==> src/rtl/equalize_sequencer.sv <==
// Frame-level controller for the histogram-equalization output pipeline: finds CdfMin,
// derives the divisor, launches the output pipeline and flips the ping-pong output base.
module equalize_sequencer #(
  parameter logic [15:0] CDF_BASE     = 16'h0000,
  parameter int unsigned NUM_BINS     = 256,
  parameter logic [19:0] PIPE_TIMEOUT = 20'hFFFFF
) (
  input  logic         clock,
  input  logic         reset,
  input  logic         frame_start,
  input  logic [19:0]  pixel_count,
  output logic [15:0]  CdfReadAddress,
  input  logic [127:0] CdfReadBus,
  output logic [19:0]  CdfMin,
  output logic [19:0]  divisor,
  output logic         pipe_start,
  input  logic         pipe_done,
  output logic         output_base_offset,
  output logic         busy,
  output logic         frame_done,
  output logic         err_empty,
  output logic         err_timeout
);

  localparam int unsigned     CntW     = $clog2(NUM_BINS + 1);
  localparam logic [15:0]     LastAddr = CDF_BASE + 16'(NUM_BINS - 1);
  localparam logic [CntW-1:0] LastCnt  = CntW'(NUM_BINS);

  typedef enum logic [2:0] {
    StIdle,
    StScan,
    StCalc,
    StLaunch,
    StRun,
    StFinish
  } state_e;

  state_e          state_q, state_d;
  logic [15:0]     addr_q, addr_d;
  logic [CntW-1:0] cnt_q, cnt_d;
  logic [19:0]     cdf_min_q, cdf_min_d;
  logic [19:0]     div_q, div_d;
  logic [19:0]     wd_q, wd_d;
  logic            offset_q, offset_d;
  logic            err_empty_q, err_empty_d;
  logic            err_to_q, err_to_d;

  logic [19:0] bin_val;
  logic        unused_rd_bits;

  assign bin_val        = CdfReadBus[19:0];
  assign unused_rd_bits = ^CdfReadBus[127:20];

  always_ff @(posedge clock) begin
    if (reset) begin
      state_q     <= StIdle;
      addr_q      <= CDF_BASE;
      cnt_q       <= '0;
      cdf_min_q   <= '0;
      div_q       <= 20'd1;
      wd_q        <= '0;
      offset_q    <= 1'b0;
      err_empty_q <= 1'b0;
      err_to_q    <= 1'b0;
    end else begin
      state_q     <= state_d;
      addr_q      <= addr_d;
      cnt_q       <= cnt_d;
      cdf_min_q   <= cdf_min_d;
      div_q       <= div_d;
      wd_q        <= wd_d;
      offset_q    <= offset_d;
      err_empty_q <= err_empty_d;
      err_to_q    <= err_to_d;
    end
  end

  always_comb begin
    state_d     = state_q;
    addr_d      = addr_q;
    cnt_d       = cnt_q;
    cdf_min_d   = cdf_min_q;
    div_d       = div_q;
    wd_d        = wd_q;
    offset_d    = offset_q;
    err_empty_d = err_empty_q;
    err_to_d    = err_to_q;

    unique case (state_q)
      StIdle: begin
        if (frame_start) begin
          state_d = StScan;
          addr_d  = CDF_BASE;
          cnt_d   = '0;
        end
      end
      StScan: begin
        if (addr_q != LastAddr) addr_d = addr_q + 16'd1;
        cnt_d = cnt_q + CntW'(1);
        // cnt_q counts SCAN cycles; data for bin cnt_q-1 is on the bus when cnt_q >= 1
        if (cnt_q != '0) begin
          if (bin_val != '0) begin
            cdf_min_d = bin_val;
            state_d   = StCalc;
          end else if (cnt_q == LastCnt) begin
            cdf_min_d   = '0;
            err_empty_d = 1'b1;
            state_d     = StFinish;
          end
        end
      end
      StCalc: begin
        div_d   = (pixel_count > cdf_min_q) ? (pixel_count - cdf_min_q) : 20'd1;
        state_d = StLaunch;
      end
      StLaunch: begin
        wd_d    = '0;
        state_d = StRun;
      end
      StRun: begin
        if (pipe_done) begin
          offset_d = ~offset_q;
          state_d  = StFinish;
        end else if ((wd_q + 20'd1) == PIPE_TIMEOUT) begin
          err_to_d = 1'b1;
          state_d  = StFinish;
        end else begin
          wd_d = wd_q + 20'd1;
        end
      end
      StFinish: state_d = StIdle;
      default:  state_d = StIdle;
    endcase
  end

  assign CdfReadAddress     = addr_q;
  assign CdfMin             = cdf_min_q;
  assign divisor            = div_q;
  assign pipe_start         = (state_q == StLaunch);
  assign frame_done         = (state_q == StFinish);
  assign busy               = (state_q != StIdle);
  assign output_base_offset = offset_q;
  assign err_empty          = err_empty_q;
  assign err_timeout        = err_to_q;

endmodule

==> config.mk <==
export PLATFORM = ihp-sg13g2
export DESIGN_NAME = equalize_sequencer
export DESIGN_NICKNAME = d
export VERILOG_FILES = /design/src/rtl/equalize_sequencer.sv
export SDC_FILE = /design/constraint.sdc
export NUM_CORES = 1
export LEC_CHECK = 0
export BUFFER_PORTS_ARGS = -buffer_cell sg13g2_buf_2
export CAP_MARGIN = 25
export CELL_PAD_IN_SITES_DETAIL_PLACEMENT = 0
export CELL_PAD_IN_SITES_GLOBAL_PLACEMENT = 1
export CORE_MARGIN = 20
export CORE_UTILIZATION = 35
export CTS_BUF_LIST = sg13g2_buf_4 sg13g2_buf_8
export DETAILED_ROUTE_END_ITERATION = 10
export GPL_TIMING_DRIVEN = 0
export MAX_ROUTING_LAYER = Metal4
export PLACE_DENSITY = 0.78
export SLEW_MARGIN = 5
export SYNTH_ARGS = -nofsm -noshare
export SYNTH_HDL_FRONTEND = slang
export SYNTH_SLANG_ARGS = --single-unit
==> constraint.sdc <==
create_clock -name clock -period 1.9 [get_ports clock]
set_input_delay 0.19 -clock clock [delete_from_list [all_inputs] [get_ports clock]]
set_output_delay 0.19 -clock clock [all_outputs]
set_load 0.005 [all_outputs]
Yosys cells after proc, flatten, opt, wreduce, memory -nomap -nowiden
Index checks and enable logic that the tools add are counted.

word-level totals
  register bits after elaboration = 91
  bits of input ports = 152
  latch bits = 0
  output and inout port bits = 62
  memories = 0
  ROM bits = 0
  bits in writable memories = 0
  logic and storage cells = 65

cells by class
  reduce and logical (&&, ||, !) cells = 15
  div/mod/pow operators = 0
  shift-type cells = 0
  $lt $le $gt $ge = 1
  add/sub/neg operators = 4
  bitwise operators = 3
  eq/ne operators = 15
  mux-type cells = 18
  multipliers = 0

operators by type and width
  kind                                                                   count
  20-bit 2-to-1 mux                                                      5
  20-bit one-hot mux with 2 select lines                                 1
  16-bit 2-to-1 mux                                                      2
  16-bit one-hot mux with 2 select lines                                 1
  20-bit by 1-bit adder with 20-bit output, second input constant        1
  20-bit equality test, second input constant                            1
  20-bit > comparator                                                    1
  20-bit nonzero test                                                    1
  20-bit subtractor                                                      1
  3-bit 2-to-1 mux                                                       6
  9-bit one-hot mux with 2 select lines                                  1
  16-bit by 1-bit adder with 16-bit output, second input constant        1
  16-bit by 8-bit != test with 1-bit output, second input constant       1
  3-bit one-hot mux with 5 select lines                                  1
  3-bit AND reduction                                                    4
  2-bit != test, second input constant                                   5
  9-bit by 1-bit adder with 9-bit output, second input constant          1
  9-bit equality test, second input constant                             1
  9-bit 2-to-1 mux                                                       1
  9-bit nonzero test                                                     1
  4-bit AND reduction                                                    2
  3-bit by 2-bit equality test with 1-bit output, second input constant  2
  3-bit equality test, second input constant                             2
  3-bit != test, second input constant                                   2
  other kinds (6)                                                        11

Longest topological paths before layout
Gate-level depths: netlist of run 1.

  depth after elaboration = 5
  mapped depth = 13

Worst setup path after synthesis of run 1
No wires, ideal clock.

  path kind = register to register
  start = reg state_q[1]
  end = reg addr_q[15], in the netlist CdfReadAddress[15]
  library setup time = 0.120 ns
  arrival = 1.481 ns
  stages on the path, launching flop included = 13
  data required time = 1.780 ns
  clock period less this slack = 1.601 ns
  setup slack = 0.299 ns
  path buffers = 3
  cells stage by stage = dfrbpq_1 -> nor2_2 -> nor2b_2 -> buf_4 -> and4_1 -> buf_2 -> and3_2 -> and2_2 -> and2_2 -> buf_8 -> nand4_1 -> xor2_1 -> nor2_2

on the way
  cells in the longest elaborated chain, start to end = 3

RTL lines
  element                                                                              RTL line  source
  start: declaration                                                                   38        state_e state_q, state_d;
  start signal: assignment                                                             56        state_q <= StIdle;
  start signal: assignment                                                             66        state_q <= state_d;
  3-bit by 1-bit equality test with 1-bit output or 3-bit logical NOT (tied branches)  89        unique case (state_q)
  2-bit != test (no line) or 2-bit nonzero test (tied branches)                        -
  3-bit AND reduction (no line)                                                        -
  end signal: assignment                                                               67        addr_q <= addr_d;
  end: declaration                                                                     39        logic [15:0] addr_q, addr_d;

Parallel ways exist; a longest one is shown, timed or not.
A chain may end at the register's enable or synchronous reset.

Worst setup path after layout of run 1
  start = reg wd_q[0]
  end = reg wd_q[10]

on the way
  cells in the longest elaborated chain, start to end = 4

RTL lines
  element                                                                                  RTL line  source
  start: declaration                                                                       43        logic [19:0] wd_q, wd_d;
  start signal: assignment                                                                 71        wd_q <= wd_d;
  20-bit by 1-bit adder with 20-bit output (*)                                             124, 128
  20-bit equality test or 20-bit 2-to-1 mux (tied branches)                                124       end else if ((wd_q + 20'd1) == PIPE_TIMEOUT) begin
  2-bit != test (no line) or 20-bit 2-to-1 mux (tied branches)                             -
  3-bit AND reduction (no line) or 20-bit one-hot mux with 2 select lines (tied branches)  -

Mark *: on every way between the ends. The rest lies on a longest branch, timed or not. The select of a mux whose other input is x is not followed.

==> metrics.txt, run 1 <==
Post-synth top flop dfrbpq_1; H-Tree Depth 4; Cell Area, Synth 9961 sq um; max-fanout violation count 1; CTS tree built; synth unique cells 38; Root Buffer buf_8; RR Endpoint wd_q[10]; first drt pass iteration count 4; number of buffers added on ports 104; CTS Sinks 91; most common cell after layout, fill and taps aside buf_2; Pint 3.494 mW; Worst Skew 2.369 ps; status complete, but fails checks; final instance area between 10000 and 15000 sq um; Routed Metal3 length 9.754 mm; Clock Tree Buf Depth 2; grt ovf 0; maximum vdd drop 6.289 mV; die height 208.7 microns; Max Clk Rate 553.2 MHz; WL Metal2 ~12 mm; number of cells on the critical path 15; hold depth 3; worst slew pin tran a little over 300 ps; Critical Path Sink Type flip-flop; data arrival time of the worst path 1920 ps; sw frac about 18%; Initial Utilization 36.37%; critical-path cell list buf_8 -> nand4_1 -> buf_4 -> nor4_2 -> xor2_1 -> and3_2 -> nand2b_2 -> nand2_2 -> buf_8 -> buf_8 -> buf_16 -> buf_8 -> o21ai_1 -> nand2_1 -> a21oi_2; Tapcell Cnt 0; required time of the critical path 2010 ps; failing checks fanout limit; first-pass GRT wire length around 33 mm; RD Place Congestion 0.6470; Residual DRC 0; synthesized area per cell approximately 15 sq um; FF-to-FF setup slack roughly 90 ps; Antenna Nets Post-Route 0; clock share of power 26.9%; vias per std cell around 5.4; Total GRT Usage 9.364%; Hold Crit Class in2reg; Min-Delay Endpoint CdfMin[0]; dpl cells roughly 900; switching power 0.7648 mW; top cells by area, synth dfrbpq_1 (45%), nor2_1 (6.4%), xor2_1 (5.8%); fin crit period 1808 ps; CTS buffer count 17; Worst path max stage delay roughly 190 ps; WP buf/inv 6; Combinational Power Share 10.0%; fin crit share 95.14%; Seq/Total Area, Yosys 44.76%; diodes inserted 0; Worst Setup Start Kind flip-flop; vias 4909; Rel. slew slack 87.81%; starting DRC count in detailed routing approximately 170; Net count, final ~1.1k; R2R depth 15; Post-DP Area 11700 sq um; initial antenna violation count 0; Clock Latency Late Sink 230 ps; Routed wire per std cell between 20 and 25 microns; Top delay family on crit path simple AND/OR/NAND/NOR gates; largest net degree at the start of global routing 17; final setup violating endpoints 0; CP dominant cell by count buf_8; Final Hold Violating Endpoints 0; slowest stage cell, crit path dfrbpq_1; register share of total power 63.1%; Final Non-Filler Cells 910; routed length on Metal4 392 microns; critical register-to-register path startpoint wd_q[0]; Top Ports 214; share of layout cells above drive strength 1 17.25%; P_leak 982.7 nW; Die Width 208.7 microns; Slew Viols, Final 0; commonest cells after routing, fill and taps aside buf_2 (110), tiehi (91), dfrbpq_1 (89); #FFs+latches synth between 90 and 100; vias in the first global route 5029; Max-cap violations 0; Synth warnings 1; Rows 43; Crit Path Class reg2reg; share of the synthesized area in the top cell type 44.76%; CTS clk-pin slew, worst paths 30 ps; HPWL after detailed placement 17.75 mm; Area Growth Syn to Fin 23.26%; Max FO, Critical Path 8; Core Area 27380 sq um; PD cells 346.9 nW/um^2; Hold Path Origin CdfReadBus[0]; Synth area leader dfrbpq_1; WL final about 22 mm; Cells after Synth 661; die area 43560 sq um
-- routing by layer --
metal / vias to the layer above / share of wire (%) / global-route usage, %
Metal1: 2713 / - / -
Metal2: 2136 / 54 / 16.62
Metal3: 60 / 45 / 11.02
Metal4: 0 / 1.8 / 0
Metal5: - / 0 / -
-- worst min-delay path, cell delays in order --
cell and delay, ps:
buf_2 60, nand2_1 30, a21oi_1 50
-- synth_stat cells (11+ instances only) --
library cell and number:
dfrbpq_1 91, a22oi_1 15, nor3_1 20, nand3_1 25
xor2_1 40, a21oi_1 47, nor2b_1 29, o21ai_1 37
nand4_1 11, nand2_1 78, nor4_1 15, nor2_1 88
nand2b_1 26, inv_1 22, xnor2_1 26, buf_1 23
-- repair_timing --
item                       in CTS  in global routing
gates resized for setup         3                  9
setup buffers                   1                 12
pin swaps                       2                  9
setup endpoints to repair      16                 16
hold buffers                    0                  0
-- worst max path at each step --
stage                               start            endpoint  slack, ps
final                             wd_q[0]            wd_q[10]         90
after detailed placement          wd_q[1]            wd_q[18]       -270
after CTS                       CdfMin[1]          divisor[0]         10
after global routing              wd_q[7]            wd_q[10]        -10
after global placement    pixel_count[10]          divisor[0]        110
after floorplan                state_q[1]  CdfReadAddress[15]        300
-- flip-flops by register name, summed over array words and instances (netlist names) --
register	cells
err_timeout	1
output_base_offset	1
CdfReadAddress	16
err_empty	1
cnt_q	9
wd_q	20
state_q	3
divisor	20
CdfMin	20
-- layout make-up --
cell class              count  area [sq um]
plain buffers              35         381.0
clock buffers              17         401.0
clock inverters             5         27.22
fillers                  1748         15110
inverters                  22         119.8
multi-input cells         512          5010
flip-flops and latches     91          4462
tie cells                  91         660.4
repair buffers            137          1217
-- power groups by stage --
stage	registers, mW	clock network (mW)	logic, mW
finish	2.69	1.15	0.426
global route	2.69	1.24	0.478
CTS	2.69	1.18	0.424
detailed placement	2.71	0	0.420
global placement	2.71	0	0.404
floorplan	2.70	0	0.261
-- kinds of logic after synthesis --
kind of cell	count (synthesis)	share of synthesized area, %
buf+inv	57	5.028
compound gates	111	10.94
simple gates	333	29.22
flops	91	44.76
xor+xnor	66	9.618
mux	2	0.3643
other cells	1	0.07286
-- through the flow --
stage	hold slack [ps]	setup slack, ps	util [%]	total power [mW]	TNS (ps)
4_1_cts	119.4	14.87	44.36	4.286	0
3_3_place_gp	273.0	110.8	42.21	3.117	0
3_5_place_dp	275.0	-271.0	42.74	3.133	-1926
2_1_floorplan	269.3	299.2	-	2.964	0
5_1_grt	116.8	-14.58	44.84	4.413	-37.79
6_report	135.5	92.31	44.84	4.259	0
Power figures use the tool's default switching activity.
==> run 2, diff against run 1 <==
--- a/config.mk
+++ b/config.mk
@@ -16,6 +16,7 @@
 export GPL_TIMING_DRIVEN = 0
 export MAX_ROUTING_LAYER = Metal4
 export PLACE_DENSITY = 0.78
+export SETUP_SLACK_MARGIN = 0.15
 export SLEW_MARGIN = 5
 export SYNTH_ARGS = -nofsm -noshare
 export SYNTH_HDL_FRONTEND = slang
==> constraint.sdc (replaced) <==
create_clock -name clock -period 2.15 [get_ports clock]
set_input_delay 0.215 -clock clock [delete_from_list [all_inputs] [get_ports clock]]
set_output_delay 0.215 -clock clock [all_outputs]
set_load 0.005 [all_outputs]
==> run 2 against run 1 <==
Compared with the run above:
- design area shrank 0.53%
- count of clock-buffer cells in the layout is the same
- via count decreased by 0.45%
- cell count decreased by 0.55%
- routed wire length is 0.42% lower
- global-route usage stayed put
- critical path depth down 1
- worst hold slack gained 25 ps
- the flow still finishes with violations (fanout limit)
- sequential share of layout area up 0.16 points
- worst setup slack gained 230 ps
- utilization shrank 0.24 points
==> metrics.txt, run 2 (same netlist as run 1, synthesis figures left out) <==
status complete, but fails checks (unchanged); failing checks fanout limit (unchanged); Clock Tree Buf Depth 2 (unchanged); Pint 3.085 mW (was 3.494 mW); Initial Utilization 36.37% (unchanged); die area 43560 sq um (unchanged); PD cells 308.2 nW/um^2 (was 346.9 nW/um^2); Die Width 208.7 microns (unchanged); H-Tree Depth 4 (unchanged); Post-DP Area 11700 sq um (unchanged); WL final 21.79 mm (was 21.88 mm); CTS clk-pin slew, worst paths 30 ps (about the same); CTS tree built (unchanged); worst slew pin tran 305.6 ps (about the same); HPWL after detailed placement 17.75 mm (unchanged); vias 4887 (was 4909); Routed wire per std cell 24.07 microns (was 24.04 microns); commonest cells after routing, fill and taps aside buf_2 (109), dfrbpq_1 (91), tiehi (91) (was buf_2 (110), tiehi (91), dfrbpq_1 (89)); P_leak 984.9 nW (was 982.7 nW); fin crit share 84.99% (was 95.14%); first drt pass iteration count 4 (unchanged); clock share of power 27.0% (was 26.9%); first-pass GRT wire length 32.90 mm (unchanged); most common cell after layout, fill and taps aside buf_2 (unchanged); Worst Skew 2.528 ps (was 2.369 ps); Rows 43 (unchanged); CTS buffer count 17 (unchanged); Top Ports 214 (unchanged); RSZ-0062 raised after global routing false; slowest stage cell, crit path dfrbpq_1 (unchanged); Rel. slew slack 87.81% (about the same); vias per std cell 5.400 (was 5.395); hold-fix buffers at CTS 0 (unchanged); Max-cap violations 0 (unchanged); Slew Viols, Final 0 (unchanged); Antenna Nets Post-Route 0 (unchanged); largest net degree at the start of global routing 17 (unchanged); final setup violating endpoints 0 (unchanged); share of layout cells above drive strength 1 16.69% (was 17.25%); number of buffers added on ports 104 (unchanged); maximum vdd drop 5.542 mV (was 6.289 mV); initial antenna violation count 0 (unchanged); Final Non-Filler Cells 905 (was 910); Area Growth Syn to Fin 22.60% (was 23.26%); Final Hold Violating Endpoints 0 (unchanged); Net count, final 1054 (was 1059); Worst path max stage delay 230 ps (was 190 ps); max-fanout violation count 1 (unchanged); starting DRC count in detailed routing 153 (was 171); critical-path cell list nand4_1 -> buf_4 -> nor4_2 -> xor2_1 -> and3_2 -> nand2b_2 -> nand2_2 -> buf_8 -> buf_8 -> buf_16 -> buf_4 -> o21ai_1 -> nand2_1 -> a21oi_1 (was buf_8 -> nand4_1 -> buf_4 -> nor4_2 -> xor2_1 -> and3_2 -> nand2b_2 -> nand2_2 -> buf_8 -> buf_8 -> buf_16 -> buf_8 -> o21ai_1 -> nand2_1 -> a21oi_2); final instance area 12210 sq um (was 12280 sq um); Critical Path Sink Type flip-flop (unchanged); Max FO, Critical Path 8 (unchanged); fin crit period 1827 ps (was 1808 ps); Total GRT Usage 9.364% (unchanged); Hold Crit Class in2reg (unchanged); Clock Latency Late Sink 230 ps (about the same); switching power 0.6771 mW (was 0.7648 mW); Core Area 27380 sq um (unchanged); sw frac 17.99% (was 17.96%); required time of the critical path 2260 ps (was 2010 ps); grt ovf 0 (unchanged); Combinational Power Share 9.9% (was 10.0%); Root Buffer buf_8 (unchanged); vias in the first global route 5029 (unchanged); Max Clk Rate 547.3 MHz (was 553.2 MHz); Residual DRC 0 (unchanged); Crit Path Class reg2reg (unchanged); register share of total power 63.1% (about the same); RD Place Congestion 0.6470 (unchanged); dpl cells 875 (unchanged); Worst Setup Start Kind flip-flop (unchanged); diodes inserted 0 (unchanged); Tapcell Cnt 0 (unchanged); data arrival time of the worst path 1940 ps (was 1920 ps); CTS Sinks 91 (unchanged); die height 208.7 microns (unchanged)
[run 2: changes by cell type in the layout (fill, tap and decap cells not counted), sizes merged]
cell / before / now
buf: 189 / 184
[run 2: critical path: cells and delay by family (launching register included)]
family	cells	cell delay, ps
buf+inv	5	460
compound gates	2	120
flops	1	230
xor+xnor	1	140
simple gates	6	750
[run 2: power groups by stage]
stage	sequential, mW	combinational [mW]	clock (mW)
global placement	2.40	0.357	0
floorplan	2.39	0.230	0
detailed placement	2.40	0.371	0
global route	2.38	0.420	1.10
CTS	2.37	0.374	1.04
finish	2.37	0.374	1.02
[run 2: stage by stage]
step | worst slack (ps) | hold WS (ps) | total power [mW] | util, % | setup TNS, ps
6_report | 322.8 | 160.9 | 3.763 | 44.60 | 0
5_1_grt | 137.1 | 141.8 | 3.897 | 44.60 | 0
4_1_cts | 161.8 | 144.4 | 3.787 | 44.33 | 0
3_5_place_dp | -21.04 | 275.0 | 2.769 | 42.74 | -35.02
3_3_place_gp | 335.8 | 273.0 | 2.754 | 42.21 | 0
2_1_floorplan | 549.2 | 269.3 | 2.619 | - | 0
[run 2: routing by layer]
metal | GRT usage (%) | vias to the layer above | routed length (microns)
Metal5 | - | - | 0
Metal4 | 0 | 0 | 234
Metal3 | 11.02 | 49 | 9762
Metal2 | 16.62 | 2139 | 11790
Metal1 | - | 2699 | -
[run 2: final cells by class]
type                    instances  area (sq um)
repair buffers                132          1170
flip-flops and latches         91          4458
inverters                      22         119.8
tie cells                      91         660.4
multi-input cells             512          4995
plain buffers                  35         381.0
clock buffers                  17         401.0
clock inverters                 5         27.22
fillers                      1753         15170
[run 2: worst paths after layout]
| kind | from | endpoint | slack (ps) | cells after the start |
|---|---|---|---|---|
| max reg2reg | wd_q[2] | wd_q[10] | 320 | 14 |
| min | CdfReadBus[0] | CdfMin[0] | 160 | 3 |
| max | wd_q[2] | wd_q[10] | 320 | 14 |
| min reg2reg | divisor[17] | divisor[17] | 280 | 2 |
[run 2: timing repair]
item / 4_1_cts / 5_1_grt
cloned: 0 / 0
setup buffers: 1 / 7
endpoints found under the setup margin: 8 / 12
pin swaps: 1 / 5
resized for setup: 1 / 4
